## src/rtl/core_wb_arbiter_pkg.sv

```systemverilog
// Shared definitions for the writeback arbiter.
//  - CORE_XLEN / CORE_RFIDX_WIDTH: default data and register-index widths.
//  - wb_state_e: arbiter state encoding (EMPTY = no buffered ALU entry, HELD = one buffered).
// Optional feature macro used by core_wb_arbiter: CORE_WB_FWD_EN.
package core_wb_arbiter_pkg;

  localparam int CORE_XLEN        = 32;
  localparam int CORE_RFIDX_WIDTH = 5;

  typedef enum logic {
    WB_ST_EMPTY = 1'b0,
    WB_ST_HELD  = 1'b1
  } wb_state_e;

endpackage

```

## src/rtl/core_wb_skid.sv

```systemverilog
// core_wb_skid: 1-entry holding register for a writeback slot (wen/idx/dat).
// Ports:
//  clk, rst            core clock, asynchronous active-high reset
//  load_i              capture wen_i/idx_i/dat_i (wins over clear_i)
//  clear_i             empty the entry
//  wen_i/idx_i/dat_i   entry to capture
//  wen_o/idx_o/dat_o   stored entry
module core_wb_skid
  import core_wb_arbiter_pkg::*;
#(
  parameter int XLEN    = CORE_XLEN,
  parameter int RFIDX_W = CORE_RFIDX_WIDTH
) (
  input  logic               clk,
  input  logic               rst,
  input  logic               load_i,
  input  logic               clear_i,
  input  logic               wen_i,
  input  logic [RFIDX_W-1:0] idx_i,
  input  logic [XLEN-1:0]    dat_i,
  output logic               wen_o,
  output logic [RFIDX_W-1:0] idx_o,
  output logic [XLEN-1:0]    dat_o
);

  logic               wen_q;
  logic [RFIDX_W-1:0] idx_q;
  logic [XLEN-1:0]    dat_q;

  always_ff @(posedge clk or posedge rst) begin
    if (rst) begin
      wen_q <= 1'b0;
      idx_q <= '0;
      dat_q <= '0;
    end else if (load_i) begin
      wen_q <= wen_i;
      idx_q <= idx_i;
      dat_q <= dat_i;
    end else if (clear_i) begin
      wen_q <= 1'b0;
      idx_q <= '0;
      dat_q <= '0;
    end
  end

  assign wen_o = wen_q;
  assign idx_o = idx_q;
  assign dat_o = dat_q;

endmodule

```

## src/rtl/core_wb_arbiter.sv

```systemverilog
// core_wb_arbiter: merges ALU and LSU results onto the single regfile write port.
// LSU has priority; a colliding ALU result is parked in a 1-entry buffer and is
// guaranteed to drain after at most STARVE_MAX further LSU wins. Output is
// registered (1-cycle latency); wb_dest_wen is a one-cycle pulse.
// Ports:
//  clk, rst                        core clock, asynchronous active-high reset
//  alu_valid/ready, alu_wen/idx/dat  ALU result handshake and payload
//  lsu_valid/ready, lsu_wen/idx/dat  load result handshake and payload
//  wb_dest_wen/idx/dat             registered regfile write port
//  fwd_vld/idx/dat                 decode bypass (only with CORE_WB_FWD_EN, else 0)
// Optional feature macro: CORE_WB_FWD_EN.
module core_wb_arbiter
  import core_wb_arbiter_pkg::*;
#(
  parameter int XLEN       = CORE_XLEN,
  parameter int RFIDX_W    = CORE_RFIDX_WIDTH,
  parameter int STARVE_MAX = 4
) (
  input  logic               clk,
  input  logic               rst,
  input  logic               alu_valid,
  output logic               alu_ready,
  input  logic               alu_wen,
  input  logic [RFIDX_W-1:0] alu_idx,
  input  logic [XLEN-1:0]    alu_dat,
  input  logic               lsu_valid,
  output logic               lsu_ready,
  input  logic               lsu_wen,
  input  logic [RFIDX_W-1:0] lsu_idx,
  input  logic [XLEN-1:0]    lsu_dat,
  output logic               wb_dest_wen,
  output logic [RFIDX_W-1:0] wb_dest_idx,
  output logic [XLEN-1:0]    wb_dest_dat,
  output logic               fwd_vld,
  output logic [RFIDX_W-1:0] fwd_idx,
  output logic [XLEN-1:0]    fwd_dat
);

  localparam logic [3:0] STARVE_LIM = 4'(STARVE_MAX);

  wb_state_e          state_q, state_d;
  logic [3:0]         starve_cnt_q, starve_cnt_d;
  logic               wb_wen_q;
  logic [RFIDX_W-1:0] wb_idx_q;
  logic [XLEN-1:0]    wb_dat_q;

  logic               buf_wen, buf_load, buf_clear;
  logic [RFIDX_W-1:0] buf_idx;
  logic [XLEN-1:0]    buf_dat;

  logic               sel_wen;
  logic [RFIDX_W-1:0] sel_idx;
  logic [XLEN-1:0]    sel_dat;
  logic               wr_en;
  logic               alu_fire, lsu_fire;

  // Readies depend on state only, so no valid->ready combinational path exists.
  assign alu_ready = (state_q == WB_ST_EMPTY);
  assign lsu_ready = !((state_q == WB_ST_HELD) && (starve_cnt_q == STARVE_LIM));
  assign alu_fire  = alu_valid && alu_ready;
  assign lsu_fire  = lsu_valid && lsu_ready;

  core_wb_skid #(
    .XLEN   (XLEN),
    .RFIDX_W(RFIDX_W)
  ) u_skid (
    .clk    (clk),
    .rst    (rst),
    .load_i (buf_load),
    .clear_i(buf_clear),
    .wen_i  (alu_wen),
    .idx_i  (alu_idx),
    .dat_i  (alu_dat),
    .wen_o  (buf_wen),
    .idx_o  (buf_idx),
    .dat_o  (buf_dat)
  );

  always_comb begin
    state_d      = state_q;
    starve_cnt_d = starve_cnt_q;
    sel_wen      = 1'b0;
    sel_idx      = '0;
    sel_dat      = '0;
    buf_load     = 1'b0;
    buf_clear    = 1'b0;
    case (state_q)
      WB_ST_EMPTY: begin
        if (lsu_fire) begin
          sel_wen = lsu_wen;
          sel_idx = lsu_idx;
          sel_dat = lsu_dat;
          if (alu_fire) begin
            // Collision: LSU wins, ALU result is parked.
            buf_load     = 1'b1;
            state_d      = WB_ST_HELD;
            starve_cnt_d = '0;
          end
        end else if (alu_fire) begin
          sel_wen = alu_wen;
          sel_idx = alu_idx;
          sel_dat = alu_dat;
        end
      end
      WB_ST_HELD: begin
        if (lsu_fire) begin
          sel_wen = lsu_wen;
          sel_idx = lsu_idx;
          sel_dat = lsu_dat;
          if (starve_cnt_q != STARVE_LIM) starve_cnt_d = starve_cnt_q + 4'd1;
        end else begin
          // No LSU (or LSU throttled by starvation): drain the buffer.
          sel_wen      = buf_wen;
          sel_idx      = buf_idx;
          sel_dat      = buf_dat;
          buf_clear    = 1'b1;
          state_d      = WB_ST_EMPTY;
          starve_cnt_d = '0;
        end
      end
      default: begin
        state_d      = WB_ST_EMPTY;
        starve_cnt_d = '0;
      end
    endcase
  end

  // Writes to x0 or with wen=0 still consume the slot but never pulse the regfile.
  assign wr_en = sel_wen && (sel_idx != '0);

  always_ff @(posedge clk or posedge rst) begin
    if (rst) begin
      state_q      <= WB_ST_EMPTY;
      starve_cnt_q <= '0;
      wb_wen_q     <= 1'b0;
      wb_idx_q     <= '0;
      wb_dat_q     <= '0;
    end else begin
      state_q      <= state_d;
      starve_cnt_q <= starve_cnt_d;
      wb_wen_q     <= wr_en;
      // idx/dat keep their last written value while no write occurs.
      if (wr_en) begin
        wb_idx_q <= sel_idx;
        wb_dat_q <= sel_dat;
      end
    end
  end

  assign wb_dest_wen = wb_wen_q;
  assign wb_dest_idx = wb_idx_q;
  assign wb_dest_dat = wb_dat_q;

`ifdef CORE_WB_FWD_EN
  // The buffered entry is younger than anything already in the regfile path,
  // so it takes precedence over the registered write.
  always_comb begin
    fwd_vld = 1'b0;
    fwd_idx = '0;
    fwd_dat = '0;
    if ((state_q == WB_ST_HELD) && buf_wen && (buf_idx != '0)) begin
      fwd_vld = 1'b1;
      fwd_idx = buf_idx;
      fwd_dat = buf_dat;
    end else if (wb_wen_q) begin
      fwd_vld = 1'b1;
      fwd_idx = wb_idx_q;
      fwd_dat = wb_dat_q;
    end
  end
`else
  assign fwd_vld = 1'b0;
  assign fwd_idx = '0;
  assign fwd_dat = '0;
`endif

endmodule

```

## config.mk

```make
export PLATFORM = asap7
export DESIGN_NAME = core_wb_arbiter
export DESIGN_NICKNAME = d
export VERILOG_FILES = /design/src/rtl/core_wb_arbiter_pkg.sv /design/src/rtl/core_wb_skid.sv /design/src/rtl/core_wb_arbiter.sv
export SDC_FILE = /design/constraint.sdc
export NUM_CORES = 1
export LEC_CHECK = 0
export BUFFER_PORTS_ARGS = -buffer_cell BUFx4_ASAP7_75t_R
export CAP_MARGIN = 25
export CORE_MARGIN = 2
export CORE_UTILIZATION = 45
export CORNER = BC
export CTS_CLUSTER_SIZE = 10
export DETAILED_ROUTE_END_ITERATION = 8
export PLACE_DENSITY = 0.71
export SLEW_MARGIN = 20
export SYNTH_ARGS = -nofsm -noshare
export SYNTH_HDL_FRONTEND = slang
export SYNTH_HIERARCHICAL = 1
export SYNTH_MINIMUM_KEEP_SIZE = 0
export SYNTH_SLANG_ARGS = --single-unit
```

## constraint.sdc

```tcl
# times in ps, capacitances in fF
create_clock -name clk -period 675 [get_ports clk]
set_clock_uncertainty 20 [all_clocks]
set_input_delay 101.25 -clock clk [delete_from_list [all_inputs] [get_ports clk]]
set_output_delay 101.25 -clock clk [all_outputs]
set_load 2 [all_outputs]
```

Word level (Yosys, flattened, before mapping)
Cells that the tools add are included.

storage, ports and cells
  register bits = 81
  bits in latches = 0
  memory bits (writable) = 0
  bits in read-only memories = 0
  bits of input ports = 80
  memories kept = 0

cells by class
  add/sub/neg operators = 1
  $mul = 0
  divide/modulo/power cells = 0
  magnitude comparators = 0
  eq/ne operators = 5
  shift operators = 0
  muxes and demuxes = 30
  bitwise operators = 1
  reductions and logical operators = 8

operators with widths
  cell                                                                      number
  32-bit two-way mux                                                        5
  32-bit one-hot mux with 2 select lines                                    1
  5-bit two-way mux                                                         5
  4-bit two-way mux                                                         4
  1-bit two-way mux                                                         11
  5-bit one-hot mux with 2 select lines                                     1
  4-bit one-hot mux with 2 select lines                                     1
  5-bit nonzero test                                                        1
  4-bit by 1-bit adder with 4-bit output (second input constant)            1
  4-bit by 3-bit equality test with 1-bit output (second input constant)    1
  1-bit logical AND                                                         4
  2-bit by 1-bit inequality test with 1-bit output (second input constant)  2
  4-bit by 3-bit inequality test with 1-bit output (second input constant)  1
  1-bit one-hot mux with 2 select lines                                     2
  3-bit by 2-bit inequality test with 1-bit output (second input constant)  1
  3-bit AND reduction                                                       1
  2-bit nonzero test                                                        1
  1-bit logical NOT                                                         1
  1-bit inverter                                                            1

Logic depth before layout (Yosys ltp)
Gate-level depths: netlist (run 1).

  depth after elaboration = 8
  gate-level depth with buffers = 10

Cells and area by module
The synthesis (run 1) kept the hierarchy.

by module, submodules not included
  module           instances  cells each  area an instance (µm²)
  core_wb_arbiter  1          344         44.600
  core_wb_skid     1          168         27.964

Least setup slack after synthesis (run 1)
Ideal clock, no wire load.

  kind = input -> register
  from = input port lsu_valid
  to = register u_skid.idx_q[0] (netlist: u_skid/idx_o[0])
  setup time = 5.2 ps
  arrival = 268.4 ps
  required time = 649.8 ps
  path slack = 381.4 ps
  stages on the path = 10
  cells stage by stage = INVx1 AO31x2 BUFx2 BUFx2 AND2x2 BUFx3 BUFx12f BUFx12f NOR3x1 AO21x2

between the ends
  word-level cells in the longest chain between the ends = 4
  elaborated cells on any way between the ends = 7
  those cells by class = 5 x mux; 2 x reduce/logical

RTL lines
  element                       RTL line                text
  start, declared               core_wb_arbiter.sv:26   input logic lsu_valid,
  1-bit logical AND             core_wb_arbiter.sv:61   assign lsu_fire = lsu_valid && lsu_ready;
  1-bit two-way mux             core_wb_arbiter.sv:106  if (lsu_fire) begin
  1-bit two-way mux             core_wb_arbiter.sv:87   case (state_q)
  named net buf_clear           core_wb_arbiter.sv:47   logic buf_wen, buf_load, buf_clear;
  2-bit nonzero test (no line)  -
  end signal, assigned          core_wb_skid.sv:37      idx_q <= idx_i;
  end, declared                 core_wb_skid.sv:27      logic [RFIDX_W-1:0] idx_q;

The timed path passes the listed nets, and every way through them passes these cells.
A chain may end at the register's enable or synchronous reset.

Final worst setup path (run 1)
  from = register state_q
  to = register wb_dat_q[29] (netlist: wb_dest_dat[29])

between the ends
  word-level cells in the longest chain between the ends = 7
  elaborated cells on any way between the ends = 19
  those cells by class = 12 x mux; 1 x bitwise; 6 x reduce/logical

RTL lines
  element                                                 RTL line                                       text
  start, declared                                         core_wb_arbiter.sv:41                          wb_state_e state_q, state_d;
  start signal, assigned                                  core_wb_arbiter.sv:139                         state_q <= state_d;
  1-bit inverter or 1-bit logical AND (tied branches)     -
  1-bit logical AND or 1-bit logical NOT (tied branches)  core_wb_arbiter.sv:60, core_wb_arbiter.sv:59
  5-bit two-way mux or 1-bit logical AND (tied branches)  core_wb_arbiter.sv:99, core_wb_arbiter.sv:61
  5-bit two-way mux, on equally long branches             core_wb_arbiter.sv:89, core_wb_arbiter.sv:106
  5-bit one-hot mux with 2 select lines                   core_wb_arbiter.sv:87
  5-bit nonzero test                                      core_wb_arbiter.sv:129                         assign wr_en = sel_wen && (sel_idx != '0);
  1-bit logical AND                                       core_wb_arbiter.sv:129
  end signal, assigned                                    core_wb_arbiter.sv:145                         wb_dat_q <= sel_dat;
  end, declared                                           core_wb_arbiter.sv:45                          logic [XLEN-1:0] wb_dat_q;

Several ways; a longest one is shown, not always the timed one.

==> results of run 1 <==
-- cell families after synthesis --
logic type	count (synthesis)	synth area share (%)
AND/OR/NAND/NOR	100	17.0
other	3	0.181
buffers and inverters	167	15.3
flip-flops	81	42.3
AO/OA/AOI/OAI	161	25.2
-- power groups by stage --
stage	clock network (W)	logic (W)	registers (W)
final	0.000139	0.000199	0.000204
after global routing	0.000146	0.000209	0.000205
after CTS	0.000141	0.000199	0.000204
after detailed placement	0	0.000199	0.000208
after global placement	0	0.000195	0.000208
after floorplan	0	0.000144	0.000207
-- layout make-up --
type | count | area [um^2]
Inverter | 85 | 3.73
Clock buffer | 16 | 2.11
Multi-Input combinational cell | 261 | 30.6
Fill cell | 829 | 68.1
Tap cell | 92 | 2.68
Tie cell | 119 | 5.21
Sequential cell | 81 | 30.7
Timing Repair Buffer | 126 | 13.7
-- metal layers --
layer  up-vias  GRT usage [%]  part of all wire, %  wire [um]
M2        2822           14.2                   33        566
M7           -              0                    0          0
M1        1962              -                    -          -
M3         369           14.4                   48        812
M4         102           3.12                   12        201
M5           0           3.59                  6.7        114
M6           0              0                    0          0
-- worst max-delay path by stage --
stage / from / endpoint / slack (ps) / cells after the start
2_1_floorplan: lsu_valid / u_skid/idx_o[0] / 381 / 10
3_3_place_gp: lsu_valid / wb_dest_dat[13] / 219 / 6
3_5_place_dp: lsu_valid / wb_dest_dat[11] / 213 / 6
4_1_cts: state_q / wb_dest_dat[15] / 259 / 5
5_1_grt: state_q / wb_dest_dat[16] / 241 / 5
6_report: state_q / wb_dest_dat[29] / 254 / 5
-- metrics by stage --
step / area [um^2] / setup slack [ps] / hold WS, ps
floorplan: 77.6 / 381 / 25.5
CTS: 88.2 / 259 / 27.7
finish: 88.8 / 254 / 27.8
detailed placement: 86.0 / 213 / 27.4
global route: 88.8 / 241 / 29.9
global placement: 85.2 / 219 / 26.9
-- critical path, stage by stage (launching register included) --
cell,delay [ps]
DFFASRHQNx1,65
INVx2,58
AO22x1,34
AND4x1,103
NOR3x2,84
OA21x2,32
-- flip-flops by register name, indices dropped and copies added (netlist names) --
signal        cells
wb_dest_wen       1
u_skid/dat_o     32
wb_dest_idx       5
wb_dest_dat      32
starve_cnt_q      4
u_skid/wen_o      1
u_skid/idx_o      5
state_q           1
-- cells in the final DEF (no fill, tap or decap), types with 4 or more instances in the layout --
master       synthesis  layout
AND3x1               7       6
AO21x1              23      23
AO21x2              20      20
AO221x1             35      35
AO22x1               4       4
BUFx12               0       4
BUFx4                0     128
DFFASRHQNx1         81      81
INVx1               84      84
NOR2x1               4       4
NOR3x1              37      37
OA21x2              71      71
OR2x2                4       4
OR4x1               37      37
TIEHIx1              2      81
TIELOx1              1      38
==> impl_metrics.toml, run 1 <==
[outcome]
status = "finished, final reports clean"

[synthesis]
syn_area_per_cell_um2 = 0.142
synth_top_cells_by_area = "DFFASRHQNx1, OA21x2, NOR3x1, AO221x1, BUFx2"
synth_top_area_share_pct = 42.3
synth_most_common_cell = "INVx1"
synth_common_cells = "INVx1, DFFASRHQNx1, OA21x2"
yosysSeqAreaShare_pct = 42.3
synth_area_um2 = 72.6
synthFlopType = "DFFASRHQNx1"
ys_seq_elements = 81
synth_top_area_cell = "DFFASRHQNx1"
netlist_instances = 512
ys_types = 34
async_flop_share_pct = 100
yosys_warnings = 33

[routing]
drtIter0Drc = 106
via_per_inst = 6.74
drcViolationCount = 0
first_pass_iters = 4
detail-route-antenna-nets = 0
wl_per_cell_um = 2.17
drt_wl_total_um = 1690
vias = 5255

[critical_path]
critPathKind = "flop to flop"
reg2reg_depth = 5
path_max_fanout = 46
arrival_ps = 445
end_kind = "flop"
required_ps = 698
r2r_start = "state_q"
r2r_slack_ps = 254
r2r_end = "wb_dest_dat[29]"
critPathLaunchType = "flop"

[hold_path]
min_path_type = "flop to flop"
holdPathEnd = "u_skid/dat_o[30]"
hold_depth = 2
min_from = "u_skid/dat_o[30]"

[power]
p_int_w = 0.000375
leakage_nw = 41.5
powerDensity_nw_per_um2 = 6100
switchingPower_w = 0.000166
pwr-share-clk_pct = 25.7
report.power.total_w = 0.000542
swShare_pct = 30.7
pwr-share-comb_pct = 36.7
irDropWorstVdd_mv = 1.58
pwr-share-seq_pct = 37.7

[flow_run]
drv.max_cap_violation_count = 0

[clock_tree]
cts_buffers = 9
clock_path_buffers = 2
htreeDepth = 3
cts-resized-gates = 0
clkLatencyLatePin_ps = 48
cts.clk_slew.worst_paths_ps = 18
cts_sinks = 81
clockRootBuffer = "BUFx4"
post-cts-setup-buffers = 0
ctsHoldBuffers = 0
cts_tree = "built"

[placed_design]
numPortBuffers = 119
gp_congestion = 0.533
dp_cells = 762
dp_hpwl_um = 1290

[sta]
hold_violations = 0
grt_setup_unrepaired = "no"
fmax_ghz = 2.37
setup_viol = 0
tns_ps = 0
period_share_pct = 62.4
slew_headroom_pct = 35.4
drv_slew = 0
tightest_slew_ps = 207
finalCriticalPeriod_ps = 421

[floorplan]
fp.dieW_um = 16.7
num_rows = 46
dieArea_um2 = 279
die_y_um = 16.7
core_area_um2 = 157
start_util_pct = 46.2
io_pins = 158

[grt]
grt_pass1_vias = 4909
grt_max_degree = 62
overflow = 0
grt_pass1_wl_um = 2610
gr-usage-all-layers_pct = 7.21

[final_layout]
utilization_pct = 56.6
area_delta_synth_final_pct = 22.4
drive_gt1_share_pct = 36.2
diodes = 0
fin_cells = 780
final_nets = 763
No activity file was read; power rests on OpenSTA's default activity.
==> run 2, diff against run 1 <==
--- a/config.mk
+++ b/config.mk
@@ -5,6 +5,7 @@
 export SDC_FILE = /design/constraint.sdc
 export NUM_CORES = 1
 export LEC_CHECK = 0
+export ABC_AREA = 1
 export BUFFER_PORTS_ARGS = -buffer_cell BUFx4_ASAP7_75t_R
 export CAP_MARGIN = 25
 export CORE_MARGIN = 2
==> constraint.sdc (replaced) <==
# times in ps, capacitances in fF
create_clock -name clk -period 410 [get_ports clk]
set_clock_uncertainty 20 [all_clocks]
set_input_delay 61.5 -clock clk [delete_from_list [all_inputs] [get_ports clk]]
set_output_delay 61.5 -clock clk [all_outputs]
set_load 2 [all_outputs]
==> run 2 against run 1 <==
Compared with the run above:
- die area grew 3.4%
- largest cell class is now multi-input combinational cells
- highest routed layer unchanged
- critical endpoint is now wb_dest_dat[15]
- wire length is 0.89% lower
- utilization is 0.092 points lower
- power up 68%
- first-iteration DRC count is 5.7% higher
- worst setup slack worse by 180 ps
- sequential power is 71% higher
==> impl_metrics.toml, run 2 <==
[sta]
setup_viol = 0
whs_ps = 8.05
grt_setup_unrepaired = "no"
tns_ps = 0
tightest_slew_ps = 198
hold_violations = 0
setup_ws_ps = 69.0
period_share_pct = 83.2
slew_headroom_pct = 38.0
drv_slew = 0
finalCriticalPeriod_ps = 341
fmax_ghz = 2.93

[floorplan]
io_pins = 158
start_util_pct = 46.3
core_area_um2 = 164
fp.dieW_um = 17.0
num_rows = 47
die_y_um = 17.0
dieArea_um2 = 288

[routing]
vias = 5224
detail-route-antenna-nets = 0
drt_wl_total_um = 1680
wl_per_cell_um = 1.89
via_per_inst = 5.89
drtIter0Drc = 112
first_pass_iters = 3
drcViolationCount = 0

[synthesis]
synth_top_area_cell = "DFFASRHQNx1"
synthFlopType = "DFFASRHQNx1"
yosysSeqAreaShare_pct = 40.5
syn_area_per_cell_um2 = 0.127
netlist_instances = 598
synth_area_um2 = 75.8
synth_top_area_share_pct = 40.5
ys_seq_elements = 81
synth_top_cells_by_area = "DFFASRHQNx1, NAND2x1, OAI21x1, INVx1, AO22x1"
yosys_warnings = 33
async_flop_share_pct = 100
synth_common_cells = "NAND2x1, INVx1, DFFASRHQNx1"
ys_types = 25
synth_most_common_cell = "NAND2x1"

[hold_path]
min_path_type = "input port to flop"
min_from = "alu_dat[4]"
holdPathEnd = "u_skid/dat_o[4]"
hold_depth = 3

[grt]
grt_pass1_wl_um = 2660
grt_max_degree = 44
gr-usage-all-layers_pct = 7.17
grt_pass1_vias = 5043
overflow = 0

[critical_path]
critPathKind = "flop to flop"
critPathLaunchType = "flop"
cpMaxStageDelayCell = "DFFASRHQNx1"
crit_top_cell = "NAND2x1"
cp_cell_sequence = "NOR2x1, AOI21x1, BUFx3, NAND2x1, OAI21x1, NAND2x1, INVx1, AOI21x1, BUFx3, NAND2x1, NAND2x1"
reg2reg_depth = 11
r2r_end = "wb_dest_dat[15]"
r2r_start = "state_q"
path_max_fanout = 43
r2r_slack_ps = 69
end_kind = "flop"
required_ps = 424
max_stage_delay_ps = 72
startpoint = "state_q"
arrival_ps = 355

[clock_tree]
cts_tree = "built"
clock_path_buffers = 2
cts.clk_slew.worst_paths_ps = 20
cts_buffers = 9
htreeDepth = 3
post-cts-setup-buffers = 0
ctsHoldBuffers = 0
clockRootBuffer = "BUFx4"
clkLatencyLatePin_ps = 48
cts_sinks = 81
cts-resized-gates = 0

[final_layout]
final_common_cell = "NAND2x1"
area_delta_synth_final_pct = 22.1
diodes = 0
most-common-layout-cells = "NAND2x1, BUFx4, INVx1"
drive_gt1_share_pct = 24.6
final_nets = 868

[flow_run]
drv.max_cap_violation_count = 0

[placed_design]
dp_hpwl_um = 1330
numPortBuffers = 119
dp_slack_ps = 78.4
gp_congestion = 0.539

[outcome]
status = "finished, final reports clean"

[power]
leakage_nw = 45.2
irDropWorstVdd_mv = 2.27
powerDensity_nw_per_um2 = 9850
run 2: cells by family after synthesis:
logic type             count (synthesis)  synth area share, %
flip-flops                            81                 40.5
AO/OA/AOI/OAI                        123                 18.3
XOR/XNOR                               1                0.212
other                                  3                0.173
AND/OR/NAND/NOR                      220                 26.4
buffers and inverters                170                 14.4
run 2: area by class of cell:
| class | count | area [um^2] |
|---|---|---|
| fill | 953 | 71.3 |
| multi-input combinational | 344 | 34.0 |
| sequential | 81 | 30.7 |
| timing repair buffer | 131 | 13.5 |
| tie | 119 | 5.21 |
| inverter | 102 | 4.49 |
| tap | 94 | 2.74 |
| clock buffer | 13 | 1.63 |
| clock inverter | 3 | 0.248 |
run 2: metal layers:
| layer | global-route usage [%] | wire length [um] | vias to the layer above |
|---|---|---|---|
| M1 | - | - | 2052 |
| M2 | 15.7 | 632 | 2772 |
| M3 | 13.7 | 757 | 307 |
| M4 | 3.13 | 194 | 93 |
| M5 | 2.63 | 94 | 0 |
| M6 | 0 | 0 | 0 |
| M7 | 0 | 0 | - |
run 2: worst max-delay path by stage:
stage	endpoint	slack, ps	cells after the start
6_report	wb_dest_dat[15]	69	11
5_1_grt	wb_dest_dat[13]	58	11
3_3_place_gp	wb_dest_dat[14]	88	11
2_1_floorplan	wb_dest_dat[1]	131	11
4_1_cts	wb_dest_dat[15]	74	11
3_5_place_dp	wb_dest_dat[15]	78	11
run 2: critical path: cells and delay by family, from the launching register on:
family          cells  cell delay, ps
simple gates        5              85
buf+inv             3              85
flops               1              72
compound gates      3              42
run 2: metrics by stage:
stage / area [um^2] / util [%] / power [W] / cells
2_1_floorplan: 80.9 / - / 0.000613 / 714
3_5_place_dp: 90.6 / 55.3 / 0.000709 / 871
5_1_grt: 92.5 / 56.5 / 0.000945 / 887
6_report: 92.5 / 56.5 / 0.000911 / 887
4_1_cts: 92.5 / 56.5 / 0.000917 / 887
3_3_place_gp: 90.3 / 55.1 / 0.000704 / 869
run 2: report_power, final:
group | total [W] | switching [W] | internal [W] | leakage, nW
Clock | 0.000211 | 0.000107 | 0.000104 | 1.52
Combinational | 0.000351 | 0.000191 | 0.000160 | 34.7
Sequential | 0.000349 | 0.0000347 | 0.000314 | 9.03
==> run 3, diff against run 2 <==
--- a/config.mk
+++ b/config.mk
@@ -13,7 +13,7 @@
 export CORNER = BC
 export CTS_CLUSTER_SIZE = 10
 export DETAILED_ROUTE_END_ITERATION = 8
-export PLACE_DENSITY = 0.71
+export PLACE_DENSITY = 0.73
 export SLEW_MARGIN = 20
 export SYNTH_ARGS = -nofsm -noshare
 export SYNTH_HDL_FRONTEND = slang
==> constraint.sdc (replaced) <==
# times in ps, capacitances in fF
create_clock -name clk -period 300 [get_ports clk]
set_clock_uncertainty 20 [all_clocks]
set_input_delay 45 -clock clk [delete_from_list [all_inputs] [get_ports clk]]
set_output_delay 45 -clock clk [all_outputs]
set_load 2 [all_outputs]
==> run 3 against run 2 <==
Compared with the run above:
- die area did not move
- power rose by 42%
- utilization rose by 2.1 points
- first-iteration DRC count fell by 18%
- sequential power rose by 36%
- critical endpoint is now wb_dest_dat[7]
- largest cell class unchanged
- highest routed layer unchanged
==> impl_metrics.toml, run 3 (synthesis gave the netlist of run 2 again) <==
[power]
irDropWorstVdd_mv = 3.49
swShare_pct = 35.7
leakage_nw = 47.5
powerDensity_nw_per_um2 = 13400
pwr-share-seq_pct = 36.9
switchingPower_w = 0.000460
report.power.total_w = 0.00129
pwr-share-clk_pct = 24.7
pwr-share-comb_pct = 38.4
p_int_w = 0.000830

[sta]
drv_slew = 0
finalCriticalPeriod_ps = 290
setup_ws_ps = 10.0
grt_setup_unrepaired = "no"
hold_violations = 0
whs_ps = 3.66
tightest_slew_ps = 104
period_share_pct = 96.7
setup_viol = 0
tns_ps = 0
fmax_ghz = 3.45
slew_headroom_pct = 67.4

[clock_tree]
clockRootBuffer = "BUFx4"
clock_path_buffers = 2
cts.clk_slew.worst_paths_ps = 19
cts_sinks = 81
htreeDepth = 3
cts_tree = "built"
cts_buffers = 9
clkLatencyLatePin_ps = 48

[final_layout]
final_nets = 910
area_delta_synth_final_pct = 26.6
most-common-layout-cells = "NAND2x1, BUFx4, INVx1"
drive_gt1_share_pct = 28.4
final_common_cell = "NAND2x1"
diodes = 0

[floorplan]
io_pins = 158
start_util_pct = 46.3
die_y_um = 17.0
core_area_um2 = 164
dieArea_um2 = 288
fp.dieW_um = 17.0
num_rows = 47

[routing]
drtIter0Drc = 92
drt_wl_total_um = 1760
vias = 5526
m2_length_um = 652
wl_per_cell_um = 1.89
drcViolationCount = 0
m4_length_um = 220
via_per_inst = 5.95
detail-route-antenna-nets = 0
dr_wl_m3_um = 790
first_pass_iters = 3

[hold_path]
min_path_type = "input port to flop"
min_from = "alu_idx[2]"
hold_depth = 4

[critical_path]
path_max_fanout = 34
critPathKind = "flop to flop"
reg2reg_depth = 9
startpoint = "state_q"
arrival_ps = 305
required_ps = 315
end_kind = "flop"
r2r_start = "state_q"
critPathLaunchType = "flop"

[flow_run]
drv.max_cap_violation_count = 0

[placed_design]
dp_slack_ps = 14.8
gp_congestion = 0.552
dp_hpwl_um = 1350
numPortBuffers = 119

[outcome]
status = "finished, final reports clean"

[grt]
gr-usage-all-layers_pct = 7.48
grt_pass1_vias = 5454
grt_max_degree = 44
grt_pass1_wl_um = 2780
overflow = 0
==> run 3: timing repair <==
item / in CTS / in global routing
setup buffers: 0 / 0
endpoints found under the hold margin: 38 / 0
gates resized for setup: 0 / 0
hold buffers: 38 / 0
==> run 3: power groups by stage <==
| stage | registers (W) | clock network, W | logic [W] |
|---|---|---|---|
| after global placement | 0.000485 | 0 | 0.000483 |
| final | 0.000476 | 0.000318 | 0.000496 |
| after global routing | 0.000481 | 0.000336 | 0.000524 |
| after floorplan | 0.000481 | 0 | 0.000357 |
| after detailed placement | 0.000486 | 0 | 0.000487 |
| after CTS | 0.000477 | 0.000322 | 0.000500 |
==> run 3: path summary, 6_finish.rpt <==
path                       slack [ps]               end
hold reg to reg                    18  u_skid/dat_o[29]
max in group asynchronous         222    wb_dest_idx[0]
setup / recovery                   10    wb_dest_dat[7]
setup reg to reg                   10    wb_dest_dat[7]
min in group asynchronous          12  u_skid/dat_o[19]
hold / removal                      4   u_skid/idx_o[2]
==> run 3: cell type report <==
class / instances / area [um^2]
fillers: 899 / 67.9
multi-input cells: 344 / 34.0
flip-flops and latches: 81 / 30.7
repair buffers: 173 / 16.6
tie cells: 119 / 5.21
inverters: 102 / 4.49
well taps: 94 / 2.74
clock buffers: 14 / 1.97
clock inverters: 2 / 0.175
==> run 3: through the flow <==
stage                     instances  cell area (um^2)  utilization, %
after global routing            929              95.9            58.6
after global placement          875              91.0            55.6
final                           929              95.9            58.6
after CTS                       929              95.9            58.6
after detailed placement        875              91.0            55.6
after floorplan                 714              80.9               -
==> run 3: per-layer routing <==
| layer | vias to the layer above | share of wire (%) | track usage (%) |
|---|---|---|---|
| M1 | 2136 | - | - |
| M2 | 2924 | 37 | 16.6 |
| M3 | 378 | 45 | 14.3 |
| M4 | 88 | 13 | 3.03 |
| M5 | 0 | 5.3 | 2.65 |
| M6 | 0 | 0 | 0 |
| M7 | - | 0 | 0 |
==> run 3: worst max-delay path, stage by stage, from the launching register on <==
cell	delay, ps
DFFASRHQNx1	61
NAND2x1	28
INVx2	31
AO22x1	31
OAI21x1	12
NAND2x1	12
OAI21x1	13
BUFx6f	31
NAND2x1	13
NAND2x1	13
